<file path="src/rtl/sync_fifo_flagged_pkg.sv">
// Shared types and helpers for the flagged synchronous FIFO.
// Optional parity storage is enabled by defining SYNC_FIFO_PARITY_EN.
package sync_fifo_pkg;

    // Which sides of the FIFO accept a transfer this cycle: {write, read}
    typedef enum logic [1:0] {
        IDLE  = 2'b00,
        READ  = 2'b01,
        WRITE = 2'b10,
        BOTH  = 2'b11
    } access_mode_t;

    // Widest word the parity helper accepts; narrower words are zero-extended
    localparam int PARITY_MAX_W = 1024;

    function automatic int addr_bits(input int depth);
        return $clog2(depth);
    endfunction

    // Even parity: the returned bit makes the total number of ones even
    function automatic logic even_parity(input logic [PARITY_MAX_W-1:0] d);
        return ^d;
    endfunction

endpackage

</file>
<file path="src/rtl/sync_fifo_flagged_if.sv">
// Request/status bundle between a FIFO user (master) and the FIFO (slave).
// parity_err_o exists only when SYNC_FIFO_PARITY_EN is defined.
interface sync_fifo_flagged_if #(
    parameter int DATA_WIDTH = 32,
    parameter int FIFO_DEPTH = 32
);
    localparam int CW = $clog2(FIFO_DEPTH) + 1;

    logic                  flush_i;
    logic                  write_i;
    logic [DATA_WIDTH-1:0] wr_data_i;
    logic                  read_i;
    logic                  clear_err_i;
    logic [DATA_WIDTH-1:0] rd_data_o;
    logic                  rd_valid_o;
    logic                  full_o;
    logic                  empty_o;
    logic                  almost_full_o;
    logic                  almost_empty_o;
    logic [CW-1:0]         count_o;
    logic                  overflow_o;
    logic                  underflow_o;
`ifdef SYNC_FIFO_PARITY_EN
    logic                  parity_err_o;
`endif

    modport master (
        output flush_i, write_i, wr_data_i, read_i, clear_err_i,
        input  rd_data_o, rd_valid_o, full_o, empty_o, almost_full_o,
               almost_empty_o, count_o, overflow_o, underflow_o
`ifdef SYNC_FIFO_PARITY_EN
        , input parity_err_o
`endif
    );

    modport slave (
        input  flush_i, write_i, wr_data_i, read_i, clear_err_i,
        output rd_data_o, rd_valid_o, full_o, empty_o, almost_full_o,
               almost_empty_o, count_o, overflow_o, underflow_o
`ifdef SYNC_FIFO_PARITY_EN
        , output parity_err_o
`endif
    );

endinterface

</file>
<file path="src/rtl/sync_fifo_flagged_mem.sv">
// Storage array for the flagged FIFO: one write port, one read port that is
// combinational (FWFT) or registered. The array itself is never reset.
module sync_fifo_mem
    import sync_fifo_pkg::*;
#(
    parameter int DATA_WIDTH = 32,
    parameter int FIFO_DEPTH = 32,
    parameter int FWFT       = 1
) (
    input  logic                                clk_i,
    input  logic                                rst_n_i,
    input  logic                                we_i,
    input  logic [addr_bits(FIFO_DEPTH)-1:0]    waddr_i,
    input  logic [DATA_WIDTH-1:0]               wdata_i,
    input  logic                                re_i,
    input  logic [addr_bits(FIFO_DEPTH)-1:0]    raddr_i,
    output logic [DATA_WIDTH-1:0]               rdata_o
);

    logic [DATA_WIDTH-1:0] mem_q [FIFO_DEPTH];

    // Write port
    always_ff @(posedge clk_i) begin
        if (we_i) begin
            mem_q[waddr_i] <= wdata_i;
        end
    end

    if (FWFT != 0) begin : g_comb_rd
        // Head word is visible without a read strobe; strobe and reset have no role here
        logic unused_rd_ctl;
        assign unused_rd_ctl = re_i & rst_n_i;
        assign rdata_o = mem_q[raddr_i];
    end else begin : g_reg_rd
        logic [DATA_WIDTH-1:0] rdata_q;

        // Registered read: capture the addressed word on an accepted read, else hold
        always_ff @(posedge clk_i or negedge rst_n_i) begin
            if (!rst_n_i) begin
                rdata_q <= '0;
            end else if (re_i) begin
                rdata_q <= mem_q[raddr_i];
            end
        end

        assign rdata_o = rdata_q;
    end

endmodule

</file>
<file path="src/rtl/sync_fifo_flagged.sv">
// Flagged synchronous FIFO: pointers with wrap bit, occupancy counter,
// registered full/empty/almost flags, sticky overflow/underflow, flush.
// Define SYNC_FIFO_PARITY_EN to store and check an even-parity bit per word.
module sync_fifo_flagged
    import sync_fifo_pkg::*;
#(
    parameter int DATA_WIDTH = 32,
    parameter int FIFO_DEPTH = 32,
    parameter int FWFT       = 1,
    parameter int AF_THRESH  = FIFO_DEPTH - 2,
    parameter int AE_THRESH  = 2
) (
    input  logic               clk_i,
    input  logic               rst_n_i,
    sync_fifo_flagged_if.slave bus
);

    localparam int AW = addr_bits(FIFO_DEPTH);
    localparam int CW = AW + 1;
`ifdef SYNC_FIFO_PARITY_EN
    localparam int MW = DATA_WIDTH + 1;
`else
    localparam int MW = DATA_WIDTH;
`endif
    localparam logic [CW-1:0] AF_C = CW'(AF_THRESH);
    localparam logic [CW-1:0] AE_C = CW'(AE_THRESH);

    logic [AW:0]   wr_ptr_q, wr_ptr_d, rd_ptr_q, rd_ptr_d;
    logic [CW-1:0] count_q, count_d;
    logic          full_q, full_d, empty_q, empty_d;
    logic          afull_q, afull_d, aempty_q, aempty_d;
    logic          ovf_q, ovf_d, udf_q, udf_d;
    logic          rd_en, wr_en;
    access_mode_t  mode;
    logic [MW-1:0] mem_wdata, mem_rdata;

    // Flush blocks both sides so the storage is not touched that cycle
    assign rd_en = bus.read_i & ~empty_q & ~bus.flush_i;
    assign wr_en = bus.write_i & (~full_q | rd_en) & ~bus.flush_i;

    // Next pointers, occupancy, flags and sticky errors
    always_comb begin
        wr_ptr_d = wr_ptr_q;
        rd_ptr_d = rd_ptr_q;
        count_d  = count_q;
        mode     = access_mode_t'({wr_en, rd_en});

        if (bus.flush_i) begin
            wr_ptr_d = '0;
            rd_ptr_d = '0;
            count_d  = '0;
        end else begin
            case (mode)
                WRITE: begin
                    wr_ptr_d = wr_ptr_q + 1'b1;
                    count_d  = count_q + 1'b1;
                end
                READ: begin
                    rd_ptr_d = rd_ptr_q + 1'b1;
                    count_d  = count_q - 1'b1;
                end
                BOTH: begin
                    wr_ptr_d = wr_ptr_q + 1'b1;
                    rd_ptr_d = rd_ptr_q + 1'b1;
                end
                default: ;
            endcase
        end

        full_d   = (wr_ptr_d[AW-1:0] == rd_ptr_d[AW-1:0]) && (wr_ptr_d[AW] != rd_ptr_d[AW]);
        empty_d  = (wr_ptr_d == rd_ptr_d);
        afull_d  = (count_d >= AF_C);
        aempty_d = (count_d <= AE_C);

        ovf_d = ovf_q;
        udf_d = udf_q;
        if (bus.clear_err_i) begin
            ovf_d = 1'b0;
            udf_d = 1'b0;
        end else if (!bus.flush_i) begin
            if (bus.write_i && !wr_en) ovf_d = 1'b1;
            if (bus.read_i && empty_q) udf_d = 1'b1;
        end
    end

    // State register
    always_ff @(posedge clk_i or negedge rst_n_i) begin
        if (!rst_n_i) begin
            wr_ptr_q <= '0;
            rd_ptr_q <= '0;
            count_q  <= '0;
            full_q   <= 1'b0;
            empty_q  <= 1'b1;
            afull_q  <= 1'b0;
            aempty_q <= 1'b1;
            ovf_q    <= 1'b0;
            udf_q    <= 1'b0;
        end else begin
            wr_ptr_q <= wr_ptr_d;
            rd_ptr_q <= rd_ptr_d;
            count_q  <= count_d;
            full_q   <= full_d;
            empty_q  <= empty_d;
            afull_q  <= afull_d;
            aempty_q <= aempty_d;
            ovf_q    <= ovf_d;
            udf_q    <= udf_d;
        end
    end

`ifdef SYNC_FIFO_PARITY_EN
    assign mem_wdata = {even_parity(PARITY_MAX_W'(bus.wr_data_i)), bus.wr_data_i};
`else
    assign mem_wdata = bus.wr_data_i;
`endif

    sync_fifo_mem #(
        .DATA_WIDTH (MW),
        .FIFO_DEPTH (FIFO_DEPTH),
        .FWFT       (FWFT)
    ) u_mem (
        .clk_i   (clk_i),
        .rst_n_i (rst_n_i),
        .we_i    (wr_en),
        .waddr_i (wr_ptr_q[AW-1:0]),
        .wdata_i (mem_wdata),
        .re_i    (rd_en),
        .raddr_i (rd_ptr_q[AW-1:0]),
        .rdata_o (mem_rdata)
    );

    // Word on the output is valid: FWFT when a read is accepted, registered mode the cycle after
    logic rd_chk;

    if (FWFT != 0) begin : g_fwft_valid
        assign bus.rd_valid_o = ~empty_q;
        assign rd_chk         = rd_en;
    end else begin : g_reg_valid
        logic rd_valid_q;

        // One-cycle pulse accompanying the registered read data
        always_ff @(posedge clk_i or negedge rst_n_i) begin
            if (!rst_n_i) begin
                rd_valid_q <= 1'b0;
            end else begin
                rd_valid_q <= rd_en;
            end
        end

        assign bus.rd_valid_o = rd_valid_q;
        assign rd_chk         = rd_valid_q;
    end

`ifdef SYNC_FIFO_PARITY_EN
    logic perr_q, perr_d;

    // Sticky parity error, checked on the word leaving the FIFO
    always_comb begin
        perr_d = perr_q;
        if (bus.clear_err_i) begin
            perr_d = 1'b0;
        end else if (rd_chk && (even_parity(PARITY_MAX_W'(mem_rdata[DATA_WIDTH-1:0])) != mem_rdata[DATA_WIDTH])) begin
            perr_d = 1'b1;
        end
    end

    // Parity error register
    always_ff @(posedge clk_i or negedge rst_n_i) begin
        if (!rst_n_i) begin
            perr_q <= 1'b0;
        end else begin
            perr_q <= perr_d;
        end
    end

    assign bus.parity_err_o = perr_q;
`else
    logic unused_rd_chk;
    assign unused_rd_chk = rd_chk;
`endif

    assign bus.rd_data_o      = mem_rdata[DATA_WIDTH-1:0];
    assign bus.full_o         = full_q;
    assign bus.empty_o        = empty_q;
    assign bus.almost_full_o  = afull_q;
    assign bus.almost_empty_o = aempty_q;
    assign bus.count_o        = count_q;
    assign bus.overflow_o     = ovf_q;
    assign bus.underflow_o    = udf_q;

endmodule

</file>
<file path="src/flat_wrapper.sv">
// flat-port wrapper written by rule: the top's interface ports become plain ports
module sync_fifo_flagged_flat import sync_fifo_pkg::*;
#(
    parameter int DATA_WIDTH = 32,
    parameter int FIFO_DEPTH = 32,
    parameter int FWFT       = 1,
    parameter int AF_THRESH  = FIFO_DEPTH - 2,
    parameter int AE_THRESH  = 2
)
  (clk_i, rst_n_i, bus_flush_i, bus_write_i, bus_wr_data_i, bus_read_i, bus_clear_err_i, bus_rd_data_o, bus_rd_valid_o, bus_full_o, bus_empty_o, bus_almost_full_o, bus_almost_empty_o, bus_count_o, bus_overflow_o, bus_underflow_o);
  sync_fifo_flagged_if #(.DATA_WIDTH(DATA_WIDTH), .FIFO_DEPTH(FIFO_DEPTH)) bus_i ();
  input  logic clk_i;
  input  logic rst_n_i;
  input wire logic [$bits(bus_i.flush_i)-1:0] bus_flush_i;
  input wire logic [$bits(bus_i.write_i)-1:0] bus_write_i;
  input wire logic [$bits(bus_i.wr_data_i)-1:0] bus_wr_data_i;
  input wire logic [$bits(bus_i.read_i)-1:0] bus_read_i;
  input wire logic [$bits(bus_i.clear_err_i)-1:0] bus_clear_err_i;
  output wire logic [$bits(bus_i.rd_data_o)-1:0] bus_rd_data_o;
  output wire logic [$bits(bus_i.rd_valid_o)-1:0] bus_rd_valid_o;
  output wire logic [$bits(bus_i.full_o)-1:0] bus_full_o;
  output wire logic [$bits(bus_i.empty_o)-1:0] bus_empty_o;
  output wire logic [$bits(bus_i.almost_full_o)-1:0] bus_almost_full_o;
  output wire logic [$bits(bus_i.almost_empty_o)-1:0] bus_almost_empty_o;
  output wire logic [$bits(bus_i.count_o)-1:0] bus_count_o;
  output wire logic [$bits(bus_i.overflow_o)-1:0] bus_overflow_o;
  output wire logic [$bits(bus_i.underflow_o)-1:0] bus_underflow_o;
  assign bus_i.flush_i = bus_flush_i;
  assign bus_i.write_i = bus_write_i;
  assign bus_i.wr_data_i = bus_wr_data_i;
  assign bus_i.read_i = bus_read_i;
  assign bus_i.clear_err_i = bus_clear_err_i;
  assign bus_rd_data_o = bus_i.rd_data_o;
  assign bus_rd_valid_o = bus_i.rd_valid_o;
  assign bus_full_o = bus_i.full_o;
  assign bus_empty_o = bus_i.empty_o;
  assign bus_almost_full_o = bus_i.almost_full_o;
  assign bus_almost_empty_o = bus_i.almost_empty_o;
  assign bus_count_o = bus_i.count_o;
  assign bus_overflow_o = bus_i.overflow_o;
  assign bus_underflow_o = bus_i.underflow_o;
  sync_fifo_flagged #(.DATA_WIDTH(DATA_WIDTH), .FIFO_DEPTH(FIFO_DEPTH), .FWFT(FWFT), .AF_THRESH(AF_THRESH), .AE_THRESH(AE_THRESH)) u_core (.clk_i(clk_i), .rst_n_i(rst_n_i), .bus(bus_i));
endmodule
</file>
<file path="config.mk">
export PLATFORM = ihp-sg13g2
export DESIGN_NAME = sync_fifo_flagged_flat
export DESIGN_NICKNAME = d
export VERILOG_FILES = /design/src/rtl/sync_fifo_flagged_pkg.sv /design/src/rtl/sync_fifo_flagged_if.sv /design/src/rtl/sync_fifo_flagged_mem.sv /design/src/rtl/sync_fifo_flagged.sv /design/src/flat_wrapper.sv
export SDC_FILE = /design/constraint.sdc
export NUM_CORES = 1
export LEC_CHECK = 0
export ABC_CLOCK_PERIOD_IN_PS = 1400
export BUFFER_PORTS_ARGS = -buffer_cell sg13g2_buf_2
export CAP_MARGIN = 5
export CORE_ASPECT_RATIO = 1.2
export CORE_UTILIZATION = 40
export DETAILED_ROUTE_END_ITERATION = 6
export SLEW_MARGIN = 20
export SYNTH_ARGS = -nofsm -noshare
export SYNTH_HDL_FRONTEND = slang
export SYNTH_SLANG_ARGS = --single-unit
</file>
<file path="constraint.sdc">
create_clock -name clk_i -period 1.4 [get_ports clk_i]
set_clock_uncertainty 0.05 [all_clocks]
set_input_delay 0.07 -clock clk_i [delete_from_list [all_inputs] [get_ports clk_i]]
set_output_delay 0.07 -clock clk_i [all_outputs]
set_load 0.05 [all_outputs]
</file>
# ---- Word level (Yosys, flattened, before mapping)
# Memory sizes are Yosys's and may differ from the RTL's.
# Index checks and enable logic that the tools add are counted.
dict set report totals {
  register_bits 24
  mem_bits_rw 1024
  input_bits 38
  output_inout_bits 45
  memories 1
}
# name depth width rd rd_clocked_by_memory_dff write_ports line
set memory_table {}
lappend memory_table {u_core.u_mem.mem_q 32 32 1 0 1 sync_fifo_flagged_mem.sv:20} ;# logic [DATA_WIDTH-1:0] mem_q [FIFO_DEPTH];
dict set report classes {
  addsub 4
  order_cmp 2
  n_eq_ne 7
  n_mux 14
  n_bitwise 8
  reduce_logical 10
}
# operator n
set op_table {}
lappend op_table {{6-bit two-way mux} 5}
lappend op_table {{6-bit by 1-bit adder with 6-bit output, second input constant} 3}
lappend op_table {{6-bit case mux with 2 select lines} 1}
lappend op_table {{1-bit two-way mux} 8}
lappend op_table {{6-bit equality test} 1}
lappend op_table {{6-bit by 5-bit >= comparator with 1-bit output, second input constant} 1}
lappend op_table {{6-bit by 2-bit less-or-equal comparator with 1-bit output, second input constant} 1}
lappend op_table {{6-bit by 1-bit subtractor with 6-bit output, second input constant} 1}
lappend op_table {{5-bit equality test} 1}
lappend op_table {{1-bit bitwise AND} 4}
lappend op_table {{2-bit equality test, second input constant} 2}
lappend op_table {{2-bit AND reduction} 2}
lappend op_table {{2-bit nonzero test} 2}
lappend op_table {{2-bit OR reduction} 2}
lappend op_table {{1-bit logical AND} 3}
lappend op_table {{1-bit inverter} 3}
lappend op_table {{2-bit by 1-bit equality test with 1-bit output, second input constant} 1}
lappend op_table {{2-bit by 1-bit != test with 1-bit output, second input constant} 1}
lappend op_table {{1-bit zero test} 1}
lappend op_table {{1-bit != test} 1}
lappend op_table {{1-bit bitwise OR} 1}

# ---- Depth between registers and ports, before layout
# Gate-level depths: netlist of the first run.
dict set report logic_depth {
  depth_word 12
  ltp_mapped 11
  ltp_nobuf 6
}

# ---- Cells and area by module
# From an unflattened synthesis of the first run, not the netlist that was laid out.
dict set report hier_totals {
  hier_cells 3126
  hier_area_um2 92624.4
}
# module instances cells_per_inst area_each_um2 seq_area_each_um2
set by_module_without_submodules {}
lappend by_module_without_submodules {sync_fifo_mem 1 2978 90137.0 50164.5}
lappend by_module_without_submodules {sync_fifo_flagged 1 148 2487.5 1175.7}

# ---- Least setup slack after synthesis of the first run
# OpenSTA, ideal clock, no wires.
dict set report synth_timing {
  kind {reg-to-reg}
  startpoint {register u_core.empty_q, in the netlist u_core.bus.empty_o}
  endpoint {register u_core.full_q, in the netlist u_core.bus.full_o}
  setup_ns 0.137
  t_arrival_ns 1.517
  required_time_ns 1.213
  path_slack_ns -0.304
  stages_incl_launch_ff 10
  n_path_buf 3
  synth_period_minus_slack_ns 1.704
  cell_sequence {dfrbpq_1 -> buf_8 -> nand3b_1 -> buf_8 -> buf_16 -> a21oi_2 -> xor2_1 -> mux2_1 -> or4_1 -> nor4_2}
}
dict set report synth_via {
  elab_chain_cells 12
  elab_cells_between_ends 18
}
# element line
set synth_rtl {}
lappend synth_rtl {{from (decl)} sync_fifo_flagged.sv:30} ;# logic full_q, full_d, empty_q, empty_d;
lappend synth_rtl {{from (signal assigned)} sync_fifo_flagged.sv:103} ;# empty_q <= empty_d;
lappend synth_rtl {{1-bit inverter (*)} sync_fifo_flagged.sv:38} ;# assign rd_en = bus.read_i & ~empty_q & ~bus.flush_i;
lappend synth_rtl {{1-bit bitwise AND (*) (2 in series)} sync_fifo_flagged.sv:38}
lappend synth_rtl {{1-bit bitwise OR} sync_fifo_flagged.sv:39} ;# assign wr_en = bus.write_i & (~full_q | rd_en) & ~bus.flush_i;
lappend synth_rtl {{1-bit bitwise AND (2 in series)} sync_fifo_flagged.sv:39}
lappend synth_rtl {{2-bit equality test or 2-bit by 1-bit equality test with 1-bit output (tied branches)} sync_fifo_flagged.sv:53} ;# case (mode)
lappend synth_rtl {{2-bit OR reduction (no source line)} -}
lappend synth_rtl {{6-bit two-way mux} -}
lappend synth_rtl {{6-bit two-way mux} sync_fifo_flagged.sv:48} ;# if (bus.flush_i) begin
lappend synth_rtl {{5-bit equality test or 1-bit != test (tied branches)} sync_fifo_flagged.sv:70} ;# full_d = (wr_ptr_d[AW-1:0] == rd_ptr_d[AW-1:0]) && (wr_ptr_d[AW] != rd_ptr_d[AW]);
lappend synth_rtl {{1-bit logical AND (*)} sync_fifo_flagged.sv:70}
lappend synth_rtl {{net u_core.full_d} sync_fifo_flagged.sv:30}
lappend synth_rtl {{to (signal assigned)} sync_fifo_flagged.sv:102} ;# full_q <= full_d;
lappend synth_rtl {{to (decl)} sync_fifo_flagged.sv:30}
# The timed path passes the listed nets; every way through them passes the cells marked *.
# A chain may end at the register's enable or synchronous reset.

# ---- Worst setup path in the final report of the first run
dict set report layout_timing {
  startpoint {register u_core.rd_ptr_q[2]}
  endpoint {output port bus_rd_data_o[28]}
}
dict set report layout_via {
  elab_chain_cells 1
}
# element line
set layout_rtl {}
lappend layout_rtl {{from (decl)} sync_fifo_flagged.sv:28} ;# logic [AW:0] wr_ptr_q, wr_ptr_d, rd_ptr_q, rd_ptr_d;
lappend layout_rtl {{from (signal assigned)} sync_fifo_flagged.sv:100} ;# rd_ptr_q <= rd_ptr_d;
lappend layout_rtl {{memory read 32 x 32 bit} -}
lappend layout_rtl {{to (decl)} flat_wrapper.sv:19} ;# output wire logic [$bits(bus_i.rd_data_o)-1:0] bus_rd_data_o;
# No other way between the ends.

==> results of run 1 <==
-- flip-flops by register name (all words and copies together) (netlist names) --
register,cells
u_core.wr_ptr_q,6
u_core.bus.full_o,1
u_core.u_mem.mem_q,1024
u_core.bus.almost_full_o,1
u_core.bus.almost_empty_o,1
u_core.bus.empty_o,1
u_core.bus.overflow_o,1
u_core.bus.count_o,6
u_core.rd_ptr_q,6
u_core.bus.underflow_o,1
-- worst max-delay path: cells and delay by family, from the launching register on --
kind,cells,cell delay [ps]
buffers and inverters,5,460
multiplexers,3,630
flip-flops,1,220
-- cell families after synthesis --
kind of cell	count (synthesis)	synth area share
AND/OR/NAND/NOR	150	0.0158
XOR/XNOR	13	0.00211
multiplexers	1382	0.351
buffers and inverters	388	0.0532
AO/OA/AOI/OAI	43	0.00516
other	1	0.0000810
flip-flops	1048	0.573
-- layout make-up --
cell class | instances | area [µm²]
Clock buffer | 183 | 8300
Timing Repair Buffer | 852 | 18300
Fill cell | 10700 | 103000
Tie cell | 1024 | 7430
Multi-Input combinational cell | 1588 | 33700
Sequential cell | 1048 | 51300
Inverter | 15 | 85.3
-- metrics by stage --
step / area [µm²] / total power (W) / worst slack [ps] / util
final: 119000 / 0.0772 / -462 / 0.537
after global routing: 119000 / 0.0789 / -640 / 0.537
after global placement: 103000 / 0.0483 / -187 / 0.463
after CTS: 115000 / 0.0771 / -595 / 0.519
after floorplan: 98100 / 0.0466 / -107 / -
after detailed placement: 103000 / 0.0483 / -202 / 0.463
-- timing repair --
item	CTS	global route
resized for setup	314	299
pin swaps	32	29
hold buffers	39	0
endpoints found under the setup margin	706	1058
hold endpoints to repair	766	0
cloned	0	0
setup buffers	51	97
-- report_power, final --
group,switching (W),internal (W)
clock,0.00942,0.0190
sequential,0.000457,0.0422
combinational,0.00268,0.00347
-- worst paths after layout --
| kind | startpoint | end | slack (ps) | cells past startpoint |
|---|---|---|---|---|
| max | u_core.rd_ptr_q[2] | bus_rd_data_o[28] | -460 | 8 |
| min | bus_write_i | u_core.wr_ptr_q[2] | 110 | 6 |
| max reg2reg | u_core.bus.empty_o | u_core.u_mem.mem_q[8][2] | -200 | 11 |
| min reg2reg | u_core.u_mem.mem_q[13][21] | u_core.u_mem.mem_q[13][21] | 260 | 1 |
| max in group asynchronous | rst_n_i | u_core.wr_ptr_q[2] | 780 | 3 |
| min in group asynchronous | rst_n_i | u_core.bus.count_o[3] | 180 | 2 |
-- per-layer routing --
metal   vias up  part of all wire  GRT usage
Metal1    14700                 -          -
Metal5        -                 0          0
Metal4        0             0.017    0.00138
Metal2    13500              0.56      0.218
Metal3      355              0.43      0.138
-- Yosys cell counts, types with 2 or more instances --
library cell,n
nor4_1,6
nor4_2,3
nand3_1,6
nand4_1,9
nand2b_1,5
a21oi_2,4
buf_2,74
and2_1,12
and4_1,3
nor2b_1,4
mux2_1,1064
a21oi_1,15
xnor2_1,8
nor2_2,2
or2_1,3
o21ai_1,10
inv_1,14
a21o_1,6
nor3_1,11
nor2_1,25
a221oi_1,4
buf_1,166
buf_4,44
nand2_1,43
buf_16,3
dfrbpq_1,1048
nor3_2,4
nand3b_1,3
or4_1,5
buf_8,86
mux4_1,318
nand2_2,2
a22oi_1,4
xor2_1,5
==> results.md, run 1 <==
* N_diodes at 0
* Clk buf depth at 4
* TAP cells at 0
* Max Cap Violations at 0
* Commonest cells after routing, fill and taps aside: 1044 x mux2_1, 1044 x dfrbpq_1, 1024 x tiehi
* DIE AREA at 258000 µm²
* #FFs+latches synth at 1048
* Distinct cell type count after synthesis at 40
* DR vias/cell at 6.06
* Std cell rows at 136
* Post-route worst setup slack at -462 ps
* H-tree levels at 5
* CP Capture Type: primary output
* Detailed-route via count at 28500
* Setup violators final at 988
* CTS root buffer: buf_16
* Synth Flop Type: dfrbpq_1
* Status: finished with violations
* Worst-path maximum fanout at 8
* Failing checks: fanout limit, setup timing
* CTS tree: built
* Finished Layout Cells at 4710
* Hold Slack at 106 ps
* Wire length on Metal3 at 77100 µm
* Num CTS Buffers at 180
* Post-synth top area cell: dfrbpq_1
* Pleak at 7570 nW
* Share of cells above drive strength 1 at 0.174
* Final nets at 4747
* Number of DRC markers in iteration 0 at 1333
* Number of global-route vias before repair at 30700
* Synth top area share at 0.573
* Maximum VDD drop at 9530 µV
* Largest net degree at the start of global routing at 17
* Mapped Area at 89600 µm²
* Wl on Metal2 at 101000 µm
* Dpl hpwl at 131000 µm
* Worst skew pair latency at 430 ps
* Avg Cell Area, Syn at 29.6 µm²
* Die height at 553 µm
* Die span in x at 467 µm
* Actual slew at the worst max-slew pin at 271 ps
* CP required at 1280 ps
* # IOs at 83
* Final hold violation count at 0
* Detailed Route WL at 181000 µm
* CTS sink count at 1048
* Placed insts at 4366
* Setup CP Type: register to primary output
* Max stage delay on crit path at 220 ps
* GR Overflow Total at 0
* Mapped Cells at 3025
* Minimum clock period at 1860 ps
* Crit path arrival time at 1740 ps
* Syn. warnings at 1
* Max transition margin at 0.892
* Max Clock Freq at 537 MHz
* Sum Neg Setup Slack at -107810 ps
* Synth area leaders: dfrbpq_1 57%, mux2_1 22%, mux4_1 14%
* Hold crit path type: input port to register
* 1st-pass router iterations at 5
* Drt drc at 0
* Port Buffer Count at 82
* Pwr/cell area at 648 nW/µm²
* Metal4 WL at 3080 µm
* First-pass GRT wire length at 257000 µm
* Startpoint Class: register
* Gr usage total at 0.0879
* Worst-path clk slew at 30 ps
* Initial core utilization at 0.404
* Initial antenna violation count at 0
* Core region area at 222000 µm²
* Slew Viols, Final at 0
* Post-synthesis sequential area ratio at 0.573
* Antenna-violating nets left at 0
* Max-fanout violation count at 1
* Post-detailed-route wirelength per cell at 38.4 µm
* RD Place Congestion at 0.450
* Most numerous cell on the critical path: buf_8
* Period utilization at 1.33
* Crit path max-delay cell type: dfrbpq_2
* Area grow syn2layout at 33.0%
* CP Cell Sequence: buf_2 > buf_8 > buf_8 > buf_8 > mux4_1 > mux4_1 > mux2_2 > buf_8
* RSZ-0062 raised after global routing: yes
Note: power is estimated with default switching activity, not from simulation.
==> run 2: changes to the inputs <==
Settings changed: CORE_UTILIZATION 40 to 50, PLACE_DENSITY set to 0.71.
==> results.md, run 2 (same netlist as run 1, synthesis figures left out) <==
* Port Buffer Count at 82
* FF-to-FF path depth at 10
* H-tree levels at 5
* Startpoint Class: register
* Maximum VDD drop at 14900 µV
* Commonest non-fill, non-tap cell in the layout: mux2_1
* Number of global-route vias before repair at 30900
* CTS sink count at 1048
* Wire length on Metal3 at 74000 µm
* Initial antenna violation count at 0
* Failing checks: fanout limit, setup timing
* Period utilization at 1.32
* Wl on Metal2 at 98700 µm
* Largest register by flop count: u_core.u_mem.mem_q
* Reg2reg start: u_core.rd_ptr_q[0]
* Worst-path clk slew at 30 ps
* Commonest cells after routing, fill and taps aside: 1050 x mux2_1, 1042 x dfrbpq_1, 1024 x tiehi
* Setup violators final at 383
* Die span in x at 421 µm
* Number of DRC markers in iteration 0 at 1528
* WHS Path Cells at 3
* RD Place Congestion at 0.450
* Post-route worst setup slack at -445 ps
* N_diodes at 0
* CP Capture Type: primary output
* Share of power burned in registers at 0.554
* Worst Setup EP: bus_rd_data_o[10]
* FF+latch area at 51400 µm²
* Sw Share at 0.161
* TAP cells at 0
* Sum Neg Setup Slack at -23610 ps
* GR Overflow Total at 0
* Minimum clock period at 1840 ps
* Combinational share of power at 0.078
* Status: finished with violations
* Hold crit path type: input port to register
* Clk buf depth at 4
* Drt drc at 0
* Setup CP Type: register to primary output
* CTS tree: built
* RSZ-0062 raised after global routing: yes
* Largest net degree at the start of global routing at 17
* CP startpoint: u_core.rd_ptr_q[2]
* Final nets at 4751
* Actual slew at the worst max-slew pin at 292 ps
* Post-detailed-route wirelength per cell at 37.3 µm
* Die height at 499 µm
* Worst skew pair latency at 420 ps
* Pleak at 4930 nW
* 1st-pass router iterations at 5
* Number of flip-flops in the largest register at 1024
* Psw at 0.0124 W
* Clock power share at 0.368
* Crit path arrival time at 1720 ps
* Final hold violation count at 0
* # IOs at 83
* Num CTS Buffers at 180
* Max transition margin at 0.884
* # fillers at 7260
* Core region area at 178000 µm²
* Std cell rows at 122
* Pwr/cell area at 656 nW/µm²
* Max Clock Freq at 542 MHz
* CTS root buffer: buf_16
* Int Pwr at 0.0645 W
* Antenna-violating nets left at 0
* First-pass GRT wire length at 253000 µm
* Area of the multi-input gates at 33700 µm²
* CP required at 1280 ps
* Max Cap Violations at 0
* Gr usage total at 0.105
* Worst-path maximum fanout at 8
* Reg2reg end: u_core.bus.full_o
* Place WS at -202 ps
* DIE AREA at 210000 µm²
* Dpl hpwl at 128000 µm
* Initial core utilization at 0.503
* Max-fanout violation count at 1
* Flop2flop setup slack at -200 ps
* Area grow syn2layout at 30.9%
* Detailed Route WL at 176000 µm
* Metal4 WL at 2950 µm
* DR vias/cell at 6.09
* Slew Viols, Final at 0
* Share of cells above drive strength 1 at 0.166
* Detailed-route via count at 28700
[run 2: metrics by stage]
step	cells	power, W	hold slack (ps)	instance area, µm²	util
CTS	4647	0.0767	4.95	114000	0.640
finish	4714	0.0769	95.7	117000	0.659
detailed placement	4395	0.0481	143	103000	0.580
floorplan	4048	0.0466	72.7	98100	-
global route	4714	0.0785	2.44	117000	0.659
global placement	4395	0.0480	141	103000	0.580
[run 2: final cells by class]
cell class	count	area share
Timing Repair Buffer	856	0.140
Inverter	15	0.000712
Sequential cell	1048	0.438
Tie cell	1024	0.0634
Clock buffer	183	0.0708
Multi-Input combinational cell	1588	0.287
[run 2: worst max-delay path, stage by stage (launching register included)]
cell and delay [ps]:
dfrbpq_2 210, buf_16 100, buf_16 90, buf_1 130
mux4_1 250, mux4_1 200, mux2_2 190, buf_8 110
[run 2: power groups by stage]
stage | clock network, W | registers, W | logic (W)
finish | 0.0283 | 0.0426 | 0.00597
global route | 0.0295 | 0.0427 | 0.00634
CTS | 0.0284 | 0.0426 | 0.00574
detailed placement | 0 | 0.0429 | 0.00518
global placement | 0 | 0.0429 | 0.00516
floorplan | 0 | 0.0428 | 0.00388
[run 2: worst min-delay path by stage]
stage	startpoint	to	slack [ps]
floorplan	bus_clear_err_i	u_core.bus.overflow_o	70
global placement	bus_clear_err_i	u_core.bus.overflow_o	140
detailed placement	bus_clear_err_i	u_core.bus.overflow_o	140
CTS	bus_clear_err_i	u_core.bus.overflow_o	5
global route	bus_clear_err_i	u_core.bus.overflow_o	2
finish	bus_clear_err_i	u_core.bus.overflow_o	100
[run 2: repair_timing]
| item | 4_1_cts | 5_1_grt |
|---|---|---|
| gates resized for setup | 185 | 222 |
| setup endpoints to repair | 559 | 885 |
| setup buffers | 30 | 73 |
| hold buffers | 39 | 0 |
| hold endpoints to repair | 646 | 0 |
| pin swaps | 13 | 33 |
[run 2: layer usage]
metal,share of wire,global-route usage
Metal2,0.56,0.263
Metal3,0.42,0.164
Metal4,0.017,0.000963
Metal5,0.00011,0
==> run 3: changes to the inputs <==
Settings changed: ABC_CLOCK_PERIOD_IN_PS 1400 to 1830, PLACE_DENSITY 0.71 to 0.69.
Clock period 1.4 ns to 1.83 ns, I/O delays scaled along.
==> results.md, run 3 (same netlist as run 1, synthesis figures left out) <==
* Std cell rows at 122
* TAP cells at 0
* Crit path arrival time at 1710 ps
* Number of global-route vias before repair at 30200
* Startpoint Class: register
* Final hold violation count at 0
* Flop2flop setup slack at 150 ps
* Worst-path clk slew at 20 ps
* Max-fanout violation count at 1
* Initial core utilization at 0.503
* Maximum VDD drop at 15200 µV
* Port Buffer Count at 82
* Finished Layout Cells at 4534
* FF+latch area at 51300 µm²
* Largest register by flop count: u_core.u_mem.mem_q
* Drt drc at 0
* CTS root buffer: buf_16
* Max Cap Violations at 0
* Post-route worst setup slack at -17.2 ps
* Minimum clock period at 1850 ps
* Actual slew at the worst max-slew pin at 362 ps
* Commonest non-fill, non-tap cell in the layout: dfrbpq_1
* Gr usage total at 0.103
* Hold crit path type: input port to register
* Number of DRC markers in iteration 0 at 1146
* CTS tree: built
* Max Clock Freq at 541 MHz
* RSZ-0062 raised after global routing: yes
* DP Area at 98300 µm²
* Die span in x at 421 µm
* Slew Viols, Final at 0
* Post-detailed-route wirelength per cell at 37.2 µm
* 1st-pass router iterations at 4
* Max layer used: Metal4
* Final Cell Area at 110000 µm²
* Reg2reg end: u_core.u_mem.mem_q[3][24]
* Die height at 499 µm
* Startpoint of the worst hold path: bus_wr_data_i[6]
* Largest net degree at the start of global routing at 17
* Detailed-route via count at 27600
* WHS Path Cells at 3
* Pleak at 5180 nW
* Commonest cells after routing, fill and taps aside: 1045 x dfrbpq_1, 1042 x mux2_1, 1024 x tiehi
* DIE AREA at 210000 µm²
* First-pass GRT wire length at 247000 µm
* Wl on Metal2 at 93700 µm
* CTS sink count at 1048
* FF-to-FF path depth at 6
* Antenna-violating nets left at 0
* RD Place Congestion at 0.467
* Worst skew pair latency at 420 ps
* CP required at 1690 ps
* GR Overflow Total at 0
* # fillers at 7940
* Setup violators final at 7
* Reg2reg start: u_core.bus.full_o
* DR vias/cell at 6.08
* Max transition margin at 0.856
* # IOs at 83
* Dpl hpwl at 123000 µm
* Metal4 WL at 2640 µm
* Setup CP Type: register to primary output
* Status: finished with violations
* Area of the multi-input gates at 33500 µm²
* Num CTS Buffers at 180
* Placed insts at 4281
* Detailed Route WL at 169000 µm
* CP Capture Type: primary output
* Final nets at 4571
* Area grow syn2layout at 22.6%
* Wire length on Metal3 at 72500 µm
* Share of cells above drive strength 1 at 0.131
* Period utilization at 1.01
* Pwr/cell area at 535 nW/µm²
* Clk buf depth at 4
* Failing checks: fanout limit, setup timing
* Number of flip-flops in the largest register at 1024
* Initial antenna violation count at 0
* N_diodes at 0
* H-tree levels at 5
* WHS Endpoint: u_core.u_mem.mem_q[0][6]
* Core region area at 178000 µm²
* Worst-path maximum fanout at 8
==> run 3: power by group <==
part | total [W] | switching, W | internal, W
registers | 0.0326 | 0.000326 | 0.0323
clock network | 0.0217 | 0.00716 | 0.0145
logic | 0.00450 | 0.00199 | 0.00251
total | 0.0588 | 0.00948 | 0.0493
==> run 3: worst max-delay path: stages (launching register included) <==
cell      delay [ps]
dfrbpq_2         210
buf_16           110
buf_16            90
buf_1            100
mux4_1           230
mux4_1           230
mux2_2           190
buf_8            110
==> run 3: layer usage <==
| metal | global-route usage | up-vias |
|---|---|---|
| Metal1 | - | 14400 |
| Metal2 | 0.254 | 12900 |
| Metal3 | 0.162 | 293 |
| Metal4 | 0.00238 | 0 |
| Metal5 | 0 | - |
==> run 3: final cells by class <==
| class | count | share of cell area |
|---|---|---|
| inverters | 15 | 0.000777 |
| clock buffers | 183 | 0.0756 |
| multi-input cells | 1588 | 0.305 |
| repair buffers | 676 | 0.0831 |
| flip-flops and latches | 1048 | 0.468 |
| tie cells | 1024 | 0.0677 |
==> run 3: timing repair <==
action,CTS,global route
pin swaps,2,2
gates resized for setup,247,28
gates cloned,0,0
hold buffers,39,0
endpoints found under the setup margin,52,45
setup buffers,23,8
hold endpoints to repair,478,0
==> run 3: metrics by stage <==
| step | setup TNS (ps) | total power [W] | worst slack, ps | hold WS (ps) | utilization |
|---|---|---|---|---|---|
| after global routing | -5930 | 0.0601 | -220 | 137 | 0.617 |
| final | -72.9 | 0.0588 | -17.2 | 222 | 0.617 |
| after detailed placement | -16.3 | 0.0367 | -10.2 | 167 | 0.552 |
| after CTS | -4490 | 0.0588 | -171 | 123 | 0.615 |
| after floorplan | 0 | 0.0357 | 126 | 94.2 | - |
| after global placement | 0 | 0.0366 | 39.5 | 161 | 0.552 |
==> run 3: worst max path at each step <==
stage	startpoint	end	depth (start not counted)
after global placement	u_core.bus.empty_o	u_core.u_mem.mem_q[27][13]	6
after global routing	u_core.rd_ptr_q[0]	bus_rd_data_o[14]	8
after detailed placement	u_core.bus.empty_o	u_core.u_mem.mem_q[27][16]	6
final	u_core.rd_ptr_q[2]	bus_rd_data_o[17]	7
after floorplan	u_core.bus.empty_o	u_core.bus.full_o	9
after CTS	u_core.rd_ptr_q[0]	bus_rd_data_o[18]	8
